==> src/rtl/sha256_round_ctrl_pkg.sv <==
// Shared constants, state encodings and output payload for the SHA-256 round sequencer.
package sha256_round_ctrl_pkg;

    localparam int unsigned ROUNDS      = 64;
    localparam int unsigned MSG_WORDS   = 16;
    localparam int unsigned ROM_LATENCY = 1;
    localparam int unsigned RIDX_W      = $clog2(ROUNDS);

    localparam logic [2:0] ST_IDLE  = 3'd0;
    localparam logic [2:0] ST_PRIME = 3'd1;
    localparam logic [2:0] ST_ROUND = 3'd2;
    localparam logic [2:0] ST_FINAL = 3'd3;
    localparam logic [2:0] ST_DONE  = 3'd4;

    typedef struct packed {
        logic [RIDX_W-1:0] k_addr;
        logic              k_ena;
        logic              init_load;
        logic              round_valid;
        logic [RIDX_W-1:0] round_idx;
        logic              w_sel_msg;
        logic              final_add;
        logic              busy;
        logic              done;
    } seq_out_t;

endpackage

==> src/rtl/sha256_round_ctrl_if.sv <==
// Handshake and strobe bundle between block controller, round sequencer and K ROM / datapath.
interface sha256_round_ctrl_if;
    import sha256_round_ctrl_pkg::*;

    logic              start;
    logic              stall;
    logic              abort;
    logic [RIDX_W-1:0] k_addr;
    logic              k_ena;
    logic              init_load;
    logic              round_valid;
    logic [RIDX_W-1:0] round_idx;
    logic              w_sel_msg;
    logic              final_add;
    logic              busy;
    logic              done;

    modport master (
        output start, stall, abort,
        input  k_addr, k_ena, init_load, round_valid, round_idx,
               w_sel_msg, final_add, busy, done
    );

    modport slave (
        input  start, stall, abort,
        output k_addr, k_ena, init_load, round_valid, round_idx,
               w_sel_msg, final_add, busy, done
    );

endinterface

==> src/rtl/sha256_round_ctrl.sv <==
// Sequences one SHA-256 compression pass: primes the K ROM, issues 64 rounds, then final-add.
// All outputs are registered from the next state, so start/stall/abort act one cycle later.
module sha256_round_ctrl
    import sha256_round_ctrl_pkg::*;
(
    input  logic                    clk,
    input  logic                    rst,
    sha256_round_ctrl_if.slave      bus
);

    localparam logic [RIDX_W-1:0] LAST_ROUND = RIDX_W'(ROUNDS - 1);
    localparam logic [RIDX_W-1:0] MSG_LIMIT  = RIDX_W'(MSG_WORDS);
    localparam logic [RIDX_W-1:0] PREFETCH   = RIDX_W'(ROM_LATENCY);

    logic [2:0]        state_q, state_d;
    logic [RIDX_W-1:0] r_q, r_d;
    seq_out_t          out_q, out_d;

    always_ff @(posedge clk or negedge rst) begin
        if (!rst) begin
            state_q <= ST_IDLE;
            r_q     <= '0;
            out_q   <= '0;
        end else begin
            state_q <= state_d;
            r_q     <= r_d;
            out_q   <= out_d;
        end
    end

    // Round advances only after a cycle that actually issued a round, keeping r aligned with the ROM.
    always_comb begin
        state_d = state_q;
        r_d     = r_q;
        out_d   = '0;

        case (state_q)
            ST_IDLE:  if (bus.start) state_d = ST_PRIME;
            ST_PRIME: begin
                state_d = ST_ROUND;
                r_d     = '0;
            end
            ST_ROUND: begin
                if (out_q.round_valid) begin
                    if (r_q == LAST_ROUND) state_d = ST_FINAL;
                    else                   r_d = RIDX_W'(r_q + 1'b1);
                end
            end
            ST_FINAL: state_d = ST_DONE;
            ST_DONE:  state_d = ST_IDLE;
            default:  state_d = ST_IDLE;
        endcase

        if (bus.abort && (state_q != ST_IDLE)) state_d = ST_IDLE;
        if (state_d != ST_ROUND) r_d = '0;

        case (state_d)
            ST_PRIME: begin
                out_d.k_ena     = 1'b1;
                out_d.init_load = 1'b1;
                out_d.busy      = 1'b1;
            end
            ST_ROUND: begin
                out_d.busy        = 1'b1;
                out_d.round_idx   = r_d;
                out_d.round_valid = !bus.stall;
                out_d.w_sel_msg   = !bus.stall && (r_d < MSG_LIMIT);
                // During a stall the ROM enable drops so it keeps presenting K[r].
                out_d.k_ena       = !bus.stall && (r_d != LAST_ROUND);
                out_d.k_addr      = out_d.k_ena ? RIDX_W'(r_d + PREFETCH) : r_d;
            end
            ST_FINAL: begin
                out_d.final_add = 1'b1;
                out_d.busy      = 1'b1;
            end
            ST_DONE:  out_d.done = 1'b1;
            default:  out_d = '0;
        endcase
    end

    assign bus.k_addr      = out_q.k_addr;
    assign bus.k_ena       = out_q.k_ena;
    assign bus.init_load   = out_q.init_load;
    assign bus.round_valid = out_q.round_valid;
    assign bus.round_idx   = out_q.round_idx;
    assign bus.w_sel_msg   = out_q.w_sel_msg;
    assign bus.final_add   = out_q.final_add;
    assign bus.busy        = out_q.busy;
    assign bus.done        = out_q.done;

endmodule

==> src/flat_wrapper.sv <==
// flat-port wrapper written by rule: the top's interface ports become plain ports
module sha256_round_ctrl_flat import sha256_round_ctrl_pkg::*;
  (clk, rst, bus_start, bus_stall, bus_abort, bus_k_addr, bus_k_ena, bus_init_load, bus_round_valid, bus_round_idx, bus_w_sel_msg, bus_final_add, bus_busy, bus_done);
  sha256_round_ctrl_if bus_i ();
  input  logic clk;
  input  logic rst;
  input wire logic [$bits(bus_i.start)-1:0] bus_start;
  input wire logic [$bits(bus_i.stall)-1:0] bus_stall;
  input wire logic [$bits(bus_i.abort)-1:0] bus_abort;
  output wire logic [$bits(bus_i.k_addr)-1:0] bus_k_addr;
  output wire logic [$bits(bus_i.k_ena)-1:0] bus_k_ena;
  output wire logic [$bits(bus_i.init_load)-1:0] bus_init_load;
  output wire logic [$bits(bus_i.round_valid)-1:0] bus_round_valid;
  output wire logic [$bits(bus_i.round_idx)-1:0] bus_round_idx;
  output wire logic [$bits(bus_i.w_sel_msg)-1:0] bus_w_sel_msg;
  output wire logic [$bits(bus_i.final_add)-1:0] bus_final_add;
  output wire logic [$bits(bus_i.busy)-1:0] bus_busy;
  output wire logic [$bits(bus_i.done)-1:0] bus_done;
  assign bus_i.start = bus_start;
  assign bus_i.stall = bus_stall;
  assign bus_i.abort = bus_abort;
  assign bus_k_addr = bus_i.k_addr;
  assign bus_k_ena = bus_i.k_ena;
  assign bus_init_load = bus_i.init_load;
  assign bus_round_valid = bus_i.round_valid;
  assign bus_round_idx = bus_i.round_idx;
  assign bus_w_sel_msg = bus_i.w_sel_msg;
  assign bus_final_add = bus_i.final_add;
  assign bus_busy = bus_i.busy;
  assign bus_done = bus_i.done;
  sha256_round_ctrl u_core (.clk(clk), .rst(rst), .bus(bus_i));
endmodule
==> config.mk <==
export PLATFORM = asap7
export DESIGN_NAME = sha256_round_ctrl_flat
export DESIGN_NICKNAME = d
export VERILOG_FILES = /design/src/rtl/sha256_round_ctrl_pkg.sv /design/src/rtl/sha256_round_ctrl_if.sv /design/src/rtl/sha256_round_ctrl.sv /design/src/flat_wrapper.sv
export SDC_FILE = /design/constraint.sdc
export NUM_CORES = 1
export LEC_CHECK = 0
export BUFFER_PORTS_ARGS = -buffer_cell BUFx3_ASAP7_75t_R
export CORE_MARGIN = 2
export CORE_UTILIZATION = 30
export CORNER = BC
export DETAILED_ROUTE_END_ITERATION = 6
export MAX_ROUTING_LAYER = M5
export PLACE_DENSITY = 0.48
export SLEW_MARGIN = 20
export SYNTH_ARGS = -nofsm -noshare
export SYNTH_HDL_FRONTEND = slang
export SYNTH_SLANG_ARGS = --single-unit
==> constraint.sdc <==
# times in ps, capacitances in fF
create_clock -name clk -period 220 [get_ports clk]
set_input_delay 33 -clock clk [delete_from_list [all_inputs] [get_ports clk]]
set_output_delay 33 -clock clk [all_outputs]
set_load 1 [all_outputs]
======== Word-level counts from Yosys, hierarchy flattened ========
Cells that the tools add are included.
storage, ports and cells
  bits in latches ......................... 0
  input bits .............................. 5
  word-level logic and storage cells ...... 48
  ROM bits ................................ 0
  bits in registers ....................... 28
  RAM bits ................................ 0
  memories ................................ 0
operators by class
  bitwise operators ....................... 0
  divide/modulo/power cells ............... 0
  equality and inequality tests ........... 10
  reduce and logical (&&, ||, !) cells .... 7
  $add $sub $neg .......................... 2
  multipliers ............................. 0
  shift-type cells ........................ 0
  muxes and demuxes ....................... 17
  order comparisons ....................... 1
operator list
  cell                 count
  $mux 6               5
  $add 6x1->6 const B  2
  $eq 3x2->1 const B   4
  $mux 3               4
  $pmux 3 s4           1
  $pmux 6 s2           1
  $mux 8               1
  $eq 3x1->1 const B   2
  $eq 6x6->1 const B   1
  $lt 6x5->1 const B   1
  $ne 6x6->1 const B   1
  $mux 1               4
  $eq 3x3->1 const B   1
  $logic_and 1x1->1    3
  $logic_not 3->1      1
  $ne 3x2->1 const B   1
  $reduce_bool 3->1    1
  $reduce_or 3->1      1
  $pmux 1 s2           1
  $logic_not 1->1      1

======== Longest topological paths before layout ========
Gate-level depths: netlist (run 1).
  word-level depth ........................ 11
  mapped depth ............................ 10
  depth with buffers taken out ............ 8

======== Least setup slack after synthesis (run 1) ========
Ideal clock, no wire load.
  kind .................................... reg2reg
  start ................................... register u_core.bus.round_idx[1] (netlist name)
  end ..................................... register u_core.out_q (netlist bit u_core.bus.k_addr[0])
  clock period less this slack ............ 247.8 ps
  required time ........................... 205.4 ps
  slack ................................... -27.8 ps
  cell stages (with the launch flop) ...... 9
  data arrival time ....................... 233.2 ps
  path through ............................ DFFASRHQNx1 > OR5x1 > OR4x1 > BUFx6f > NAND2x2 > OR3x1 > OR5x1 > AND4x1 > AO21x2
RTL lines
  what                    line                     source
  end signal: assignment  sha256_round_ctrl.sv:27  out_q <= out_d;
  end: declaration        sha256_round_ctrl.sv:17  seq_out_t out_q, out_d;

==> results of run 1 <==
==> cell families (layout without fill, tap and decap cells) <==
logic type      after synthesis  in the layout  synth area share
buf+inv                      32            103             0.105
simple gates                 57             57             0.308
flops                        21             21             0.429
xor+xnor                      1              1           0.00943
other cells                   1             21           0.00236
compound gates               24             24             0.146
==> flip-flops by register name, summed over array words and instances, names as in the netlist <==
signal and count:
u_core.bus.round_valid 1, u_core.bus.init_load 1, u_core.r_q 4, u_core.bus.w_sel_msg 1, u_core.bus.round_idx 2, u_core.bus.final_add 1, u_core.bus.k_addr 6, u_core.bus.busy 1
u_core.bus.k_ena 1, u_core.state_q 3
==> worst max path at each step <==
stage / start / to / slack [ps] / depth (start not counted)
2_1_floorplan: u_core.bus.round_idx[1] / u_core.bus.k_addr[3] / -25 / 7
3_3_place_gp: u_core.bus.round_idx[1] / u_core.bus.k_addr[4] / -26 / 7
3_5_place_dp: u_core.bus.round_idx[1] / u_core.bus.k_addr[3] / -28 / 6
4_1_cts: u_core.bus.round_idx[1] / u_core.bus.k_addr[3] / -26 / 8
5_1_grt: u_core.bus.round_idx[3] / u_core.bus.k_addr[3] / -28 / 8
6_report: u_core.bus.round_idx[3] / u_core.bus.k_addr[3] / -24 / 7
==> final cells by class <==
cell class,instances,area share
Multi-Input combinational cell,82,0.327
Sequential cell,21,0.285
Timing Repair Buffer,74,0.240
Tap cell,56,0.0585
Inverter,25,0.0402
Tie cell,21,0.0329
Clock buffer,4,0.0162
==> worst max-delay path: cells and delay by family, from the launching register on <==
kind | cells | cell delay (ps)
buffers and inverters | 1 | 19
AOI/OAI and AO/OA | 2 | 44
DFF | 1 | 50
and+or+nand+nor | 4 | 120
==> synth_stat cells (2+ instances only) <==
cell type,n,area [um2]
AND4x1,2,0.204
OA21x2,3,0.306
BUFx6f,4,0.583
INVx1,24,1.05
AOI21x1,2,0.233
AND3x1,12,1.05
OR5x1,2,0.233
AOI22x1,2,0.292
AO32x1,2,0.233
OR4x1,6,0.612
NAND2x1,6,0.525
OR3x1,7,0.612
AND2x4,2,0.292
BUFx2,2,0.146
OR2x2,3,0.262
NOR2x1,7,0.612
AO21x1,7,0.612
AND2x2,5,0.437
DFFASRHQNx1,21,7.96
OAI21x1,3,0.350
==> per-stage QoR <==
step	worst slack, ps	cells
2_1_floorplan	-24.9	156
3_3_place_gp	-25.7	273
3_5_place_dp	-27.8	273
4_1_cts	-26.3	281
5_1_grt	-28.1	283
6_report	-24.0	283
==> placed cells by master, fill, tap and decap left out, types with 2 or more instances in the layout <==
master,synthesis,routed
NAND3x2,1,2
AND3x1,12,11
OA21x2,3,3
TIEHIx1,1,21
AO21x1,7,7
OR4x1,6,5
AND4x1,2,2
AND2x4,2,2
OR3x1,7,7
AO32x1,2,2
INVx1,24,24
NAND2x2,1,2
BUFx2,2,4
OR2x2,3,3
NOR2x1,7,7
AND2x2,5,5
BUFx6f,4,4
OR5x1,2,2
AOI21x1,2,2
AOI22x1,2,2
NAND2x1,6,5
DFFASRHQNx1,21,21
OAI21x1,3,3
BUFx3,1,69
==> per-layer routing <==
layer / share of wire / up-vias
M4: 0.071 / 13
M6: 0 / 0
M3: 0.50 / 71
M5: 0.031 / 0
M1: - / 611
M2: 0.40 / 823
M7: 0 / -
==> report_power, final <==
part           total [mW]  switching (mW)  internal, mW
clock              0.0957          0.0463        0.0493
sequential          0.150          0.0175         0.132
combinational       0.334           0.159         0.175
total               0.580           0.223         0.356
==> repair_timing <==
action                     in CTS  in global routing
setup endpoints to repair       7                  7
pin swaps                       5                 12
resized for setup               8                  3
setup buffers                   3                  2
hold buffers                    1                  0
hold endpoints to repair       21                  0
==> impl_summary.log, run 1 <==
[metrics] cell at the root of the clock tree: BUFx2
[metrics] count of max-cap constraint violations: 0
[metrics] register area: 7.96 um2
[metrics] endpoint arrival time on the critical path: around 270 ps
[metrics] post-synthesis instance area: between 15 and 20 um2
[metrics] remaining routing DRC violations: 0
[metrics] stage delay of the slowest cell on the critical path: just under 50 ps
[metrics] number of inserted filler cells in the final layout: 319
[metrics] count of distinct cell types in the synthesized netlist: 34
[metrics] minimum clock period after layout: between 200 and 250 ps
[metrics] post-DR vias/cell: between 5 and 6
[metrics] GRT Util Overall: 0.0525
[metrics] # nets final: about 230
[metrics] number of clock buffers inserted by TritonCTS: 3
[metrics] origin of the worst min-delay path: bus_start
[metrics] First DRT Iteration DRCs: between 50 and 60
[metrics] Avg Inst Size Synth: approximately 0.14 um2
[metrics] clock-pin transition on the worst setup and hold timing paths: 29 ps
[metrics] setup repair after global routing missed its margin: true
[metrics] post-route standard cell area excluding fillers: around 28 um2
[metrics] actual slew at the worst max-slew pin: 51.5 ps
[metrics] Die ar.: about 140 um2
[metrics] area of placed instances: 26.2 um2
[metrics] via count of the first global-routing pass: approximately 1500
[metrics] number of failing hold endpoints at the final stage: 0
[metrics] Min-Delay Path Depth: 2
[metrics] setup skew after layout: around 3.2 ps
[metrics] async set-or-reset flop fraction in the synthesized netlist: 1.00
[metrics] tightest hold margin: roughly 7.5 ps
[metrics] areal power density over the cells: 20800 nW/um2
[metrics] Max Transition Viols Final: 0
[metrics] leading register cell type out of synthesis: DFFASRHQNx1
[metrics] post-detailed-route wirelength per cell: 1.59 um
[metrics] Total Negative Setup Slacks: -114 ps
[metrics] terminating pin of the worst hold path: u_core.bus.init_load
[metrics] starting density of the core: 0.315
[metrics] number of primary I/O pins: 24
[metrics] number of sinks on the clock net: 21
[metrics] Gate Count Post-Synth: 136
[metrics] final total power: 0.580 mW
[metrics] result of the run: finished, violations left
[metrics] global-route M2 utilization: 0.0876
[metrics] Worst Setup Start Kind: flip-flop
[metrics] worst hold path type: input port to flip-flop
[metrics] Site Rows: 28
[metrics] r2r endpoint: u_core.bus.k_addr[3]
[metrics] total number of yosys warnings: 1
[metrics] Final Worst Setup Slack: -24.0 ps
[metrics] chip width: between 10 and 15 um
[metrics] post-layout utilization of the core: 0.475
[metrics] layer carrying the most global-route usage: M2
[metrics] area used by multi-input combinational logic: slightly above 9 um2
[metrics] path depth of the worst reg2reg path: 7
[metrics] later-pin clock latency in the skew report: around 36 ps
[metrics] y dimension of the die: 11.9 um
[metrics] register area share after synthesis: 0.429
[metrics] standard cell core area: about 59 um2
[metrics] Setup Viol. Count Final: 7
[metrics] Crit-path slowest cell: DFFASRHQNx1
[metrics] RePlAce Congestion: 0.642
[metrics] worst-case headroom to the max-slew limit: 0.839
[metrics] cells along the critical path: BUFx3, OR3x1, OR4x1, AO32x1, OR5x1, NAND2x1, OA22x2
[metrics] clock tree from TritonCTS: done
[metrics] largest net degree at the start of global routing: 22
[metrics] antenna diode count: 0
[metrics] Leak Pwr: 18.5 nW
[metrics] post-route M2 wirelength: 179 um
[metrics] RR Startpoint: u_core.bus.round_idx[3]
[metrics] required time of the critical path: 245 ps
[metrics] fraction of layout cells with a size suffix above 1: 0.454
[metrics] type of the worst setup path: flip-flop to flip-flop
[metrics] dpl hpwl: ~370 um
[metrics] via count: between 1500 and 2000
[metrics] overall routed net length: between 400 and 500 um
[metrics] endpoint kind of the worst setup timing path: flip-flop
[metrics] minimum setup slack among reg-to-reg paths: -24 ps
[metrics] maximum clock insertion buffer count: 2
[metrics] Max VDD drop: roughly 5 mV
[metrics] Area Overhead vs Synth: 50.5%
[metrics] post-route fraction of the period consumed by the critical path: 1.11
[metrics] Synth Register Bits: 21
[metrics] detailed-routing iteration count for the pre-antenna-repair pass: 4
[metrics] routed wire length on M4: around 32 um
[metrics] highest clock rate: 4100 MHz
[metrics] M4 track utilization from global routing: 0.0150
[metrics] GRT Residual Overflow: 0
[metrics] count of H-tree levels built during CTS: 1
[metrics] count of input and output buffers: 23
[metrics] number of nets still failing antenna checks after routing: 0
[metrics] routed length on M3: between 200 and 250 um
[metrics] Max Fanout on Critical Path: 5
[metrics] M3 Resource Use GR: 0.0814
[metrics] violations in the final reports: setup timing
[metrics] global-route wire length before repair: slightly above 700 um
(Power assumes the default switching activity.)
==> run 2: changes to the inputs <==
--- a/config.mk
+++ b/config.mk
@@ -6,12 +6,14 @@
 export NUM_CORES = 1
 export LEC_CHECK = 0
 export BUFFER_PORTS_ARGS = -buffer_cell BUFx3_ASAP7_75t_R
+export CELL_PAD_IN_SITES_DETAIL_PLACEMENT = 0
+export CELL_PAD_IN_SITES_GLOBAL_PLACEMENT = 2
 export CORE_MARGIN = 2
-export CORE_UTILIZATION = 30
+export CORE_UTILIZATION = 33
 export CORNER = BC
 export DETAILED_ROUTE_END_ITERATION = 6
 export MAX_ROUTING_LAYER = M5
-export PLACE_DENSITY = 0.48
+export PLACE_DENSITY = 0.73
 export SLEW_MARGIN = 20
 export SYNTH_ARGS = -nofsm -noshare
 export SYNTH_HDL_FRONTEND = slang
==> run 2 against run 1 <==
Effect of this change:
- the run still ends with setup timing unresolved
- critical endpoint unchanged
- flip-flop and latch count unchanged
- non-clock buffer count down 2
- sequential power about the same
- final cell count down 1.4%
- hold slack worse by 1.9 ps
==> impl_summary.log, run 2 (synthesis results as in run 1) <==
[metrics] setup repair after global routing missed its margin: true
[metrics] RePlAce Congestion: about 0.56
[metrics] endpoint arrival time on the critical path: ~270 ps
[metrics] CP Depth: 7
[metrics] endpoint kind of the worst setup timing path: flip-flop
[metrics] Area Overhead vs Synth: 49.4%
[metrics] result of the run: finished, violations left
[metrics] pre-CTS worst setup slack: -24.1 ps
[metrics] clock tree from TritonCTS: done
[metrics] Final Worst Setup Slack: -21.0 ps
[metrics] Max Transition Viols Final: 0
[metrics] number of clock buffers inserted by TritonCTS: 3
[metrics] Setup Viol. Count Final: 6
[metrics] number of sinks on the clock net: 21
[metrics] most common cell after layout, fill and taps aside: BUFx3
[metrics] count of H-tree levels built during CTS: 1
[metrics] flip-flop count of the largest register after layout: 6
[metrics] Leak Pwr: between 15 and 20 nW
[metrics] via count of the first global-routing pass: about 1500
[metrics] number of non-filler instances in the completed layout: about 280
[metrics] path depth of the worst reg2reg path: 7
[metrics] most used cells in the layout excluding fill and tap cells: BUFx3, INVx1, DFFASRHQNx1, TIEHIx1, AND3x1
[metrics] antenna diode count: 0
[metrics] area used by multi-input combinational logic: roughly 9.2 um2
[metrics] Max VDD drop: about 4.0 mV
[metrics] actual slew at the worst max-slew pin: around 48 ps
[metrics] count of max-cap constraint violations: 0
[metrics] later-pin clock latency in the skew report: roughly 36 ps
[metrics] maximum clock insertion buffer count: 2
[metrics] clock-pin transition on the worst setup and hold timing paths: 30 ps
[metrics] post-detailed-route wirelength per cell: roughly 1.6 um
[metrics] number of failing hold endpoints at the final stage: 0
[metrics] fraction of layout cells with a size suffix above 1: 0.453
[metrics] Die ar.: roughly 130 um2
[metrics] WP buf/inv: 1
[metrics] count of input and output buffers: 23
[metrics] worst-case headroom to the max-slew limit: 0.849
[metrics] starting density of the core: 0.344
[metrics] global-route wire length before repair: between 700 and 800 um
[metrics] stage delay of the slowest cell on the critical path: about 46 ps
[metrics] setup skew after layout: between 4 and 5 ps
[metrics] minimum clock period after layout: between 200 and 250 ps
[metrics] chip width: 11.5 um
[metrics] register area: ~8 um2
[metrics] Total Negative Setup Slacks: -101 ps
[metrics] post-route fraction of the period consumed by the critical path: 1.10
[metrics] worst hold path type: input port to async pin
[metrics] Site Rows: 27
[metrics] minimum setup slack among reg-to-reg paths: -21 ps
[metrics] overall routed net length: ~460 um
[metrics] First DRT Iteration DRCs: 36
[metrics] type of the worst setup path: flip-flop to flip-flop
[metrics] violations in the final reports: setup timing
[metrics] RR Startpoint: u_core.bus.round_idx[3]
[metrics] cell at the root of the clock tree: BUFx2
[metrics] y dimension of the die: 11.5 um
[metrics] GRT Residual Overflow: 0
[metrics] detailed-routing iteration count for the pre-antenna-repair pass: 3
[metrics] number of nets still failing antenna checks after routing: 0
[metrics] Crit-path slowest cell: DFFASRHQNx1
[metrics] largest net degree at the start of global routing: 22
[metrics] cells along the critical path: BUFx3, OR3x1, OR4x1, AO32x1, OR5x1, NAND2x1, OA22x2
[metrics] via count: around 1600
[metrics] post-layout utilization of the core: 0.514
[metrics] areal power density over the cells: 20400 nW/um2
[metrics] # nets final: approximately 230
[metrics] Worst Setup Start Kind: flip-flop
[metrics] required time of the critical path: ~240 ps
[metrics] Max Fanout on Critical Path: 5
[metrics] number of inserted filler cells in the final layout: 291
[metrics] remaining routing DRC violations: 0
[metrics] total placed cells including tap cells: ~270
[metrics] number of primary I/O pins: 24
[metrics] r2r endpoint: u_core.bus.k_addr[3]
[metrics] post-DR vias/cell: around 5.6
[metrics] standard cell core area: about 54 um2
[metrics] dpl hpwl: 366 um
[metrics] GRT Util Overall: 0.0542
[metrics] family of cells with the greatest summed delay on the critical path: simple AND/OR/NAND/NOR gates
[metrics] highest clock rate: 4150 MHz
==> run 2: changes by cell type in the layout (fill, tap and decap cells not counted), sizes merged <==
cell and change:
BUF -3, INV +1
==> run 2: area by class of cell <==
| type | count | share of cell area |
|---|---|---|
| clock inverter | 1 | 0.00316 |
| tie | 21 | 0.0331 |
| multi-input combinational | 82 | 0.333 |
| tap | 54 | 0.0568 |
| timing repair buffer | 72 | 0.237 |
| clock buffer | 3 | 0.00789 |
| inverter | 25 | 0.0416 |
| sequential | 21 | 0.287 |
==> run 2: repair_timing <==
item                       in CTS  in global routing
setup buffers                   6                  3
setup endpoints to repair       7                  7
hold endpoints to repair       21                  0
hold buffers                    1                  0
pin swaps                      15                  9
gates resized for setup        10                  3
cloned                          0                  0
==> run 2: how the worst max path moves through the flow <==
stage,slack (ps),start,to
3_5_place_dp,-24,u_core.state_q[0],u_core.bus.k_addr[3]
6_report,-21,u_core.bus.round_idx[3],u_core.bus.k_addr[3]
2_1_floorplan,-25,u_core.bus.round_idx[1],u_core.bus.k_addr[3]
3_3_place_gp,-19,u_core.state_q[0],u_core.bus.k_addr[3]
4_1_cts,-23,u_core.state_q[0],u_core.bus.k_addr[3]
5_1_grt,-25,u_core.bus.round_idx[3],u_core.bus.k_addr[3]
==> run 2: metrics by stage <==
| stage | power [mW] | cell area [um2] | hold slack [ps] |
|---|---|---|---|
| global route | 0.586 | 27.7 | 5.08 |
| finish | 0.565 | 27.7 | 5.57 |
| detailed placement | 0.462 | 25.8 | 37.5 |
| CTS | 0.567 | 27.1 | 6.47 |
| global placement | 0.461 | 25.8 | 37.1 |
| floorplan | 0.354 | 19.4 | 16.1 |
==> run 2: power by group <==
part | switching [mW] | total [mW] | internal, mW
combinational | 0.162 | 0.343 | 0.181
sequential | 0.0197 | 0.152 | 0.132
clock | 0.0482 | 0.0699 | 0.0217
==> run 2: routing by layer <==
layer	vias to the layer above	wire length [um]	global-route usage
M3	70	240	0.0914
M2	856	160	0.0813
M6	0	0	-
M7	-	0	-
M5	0	14	0.0107
M1	608	-	-
M4	16	38	0.0175
==> run 2: worst reg2reg max path, stage by stage, from the launching register on <==
cell and delay, ps:
DFFASRHQNx1 46, BUFx3 18, OR3x1 29, OR4x1 31, AO32x1 26, OR5x1 45
NAND2x1 17, OA22x2 19
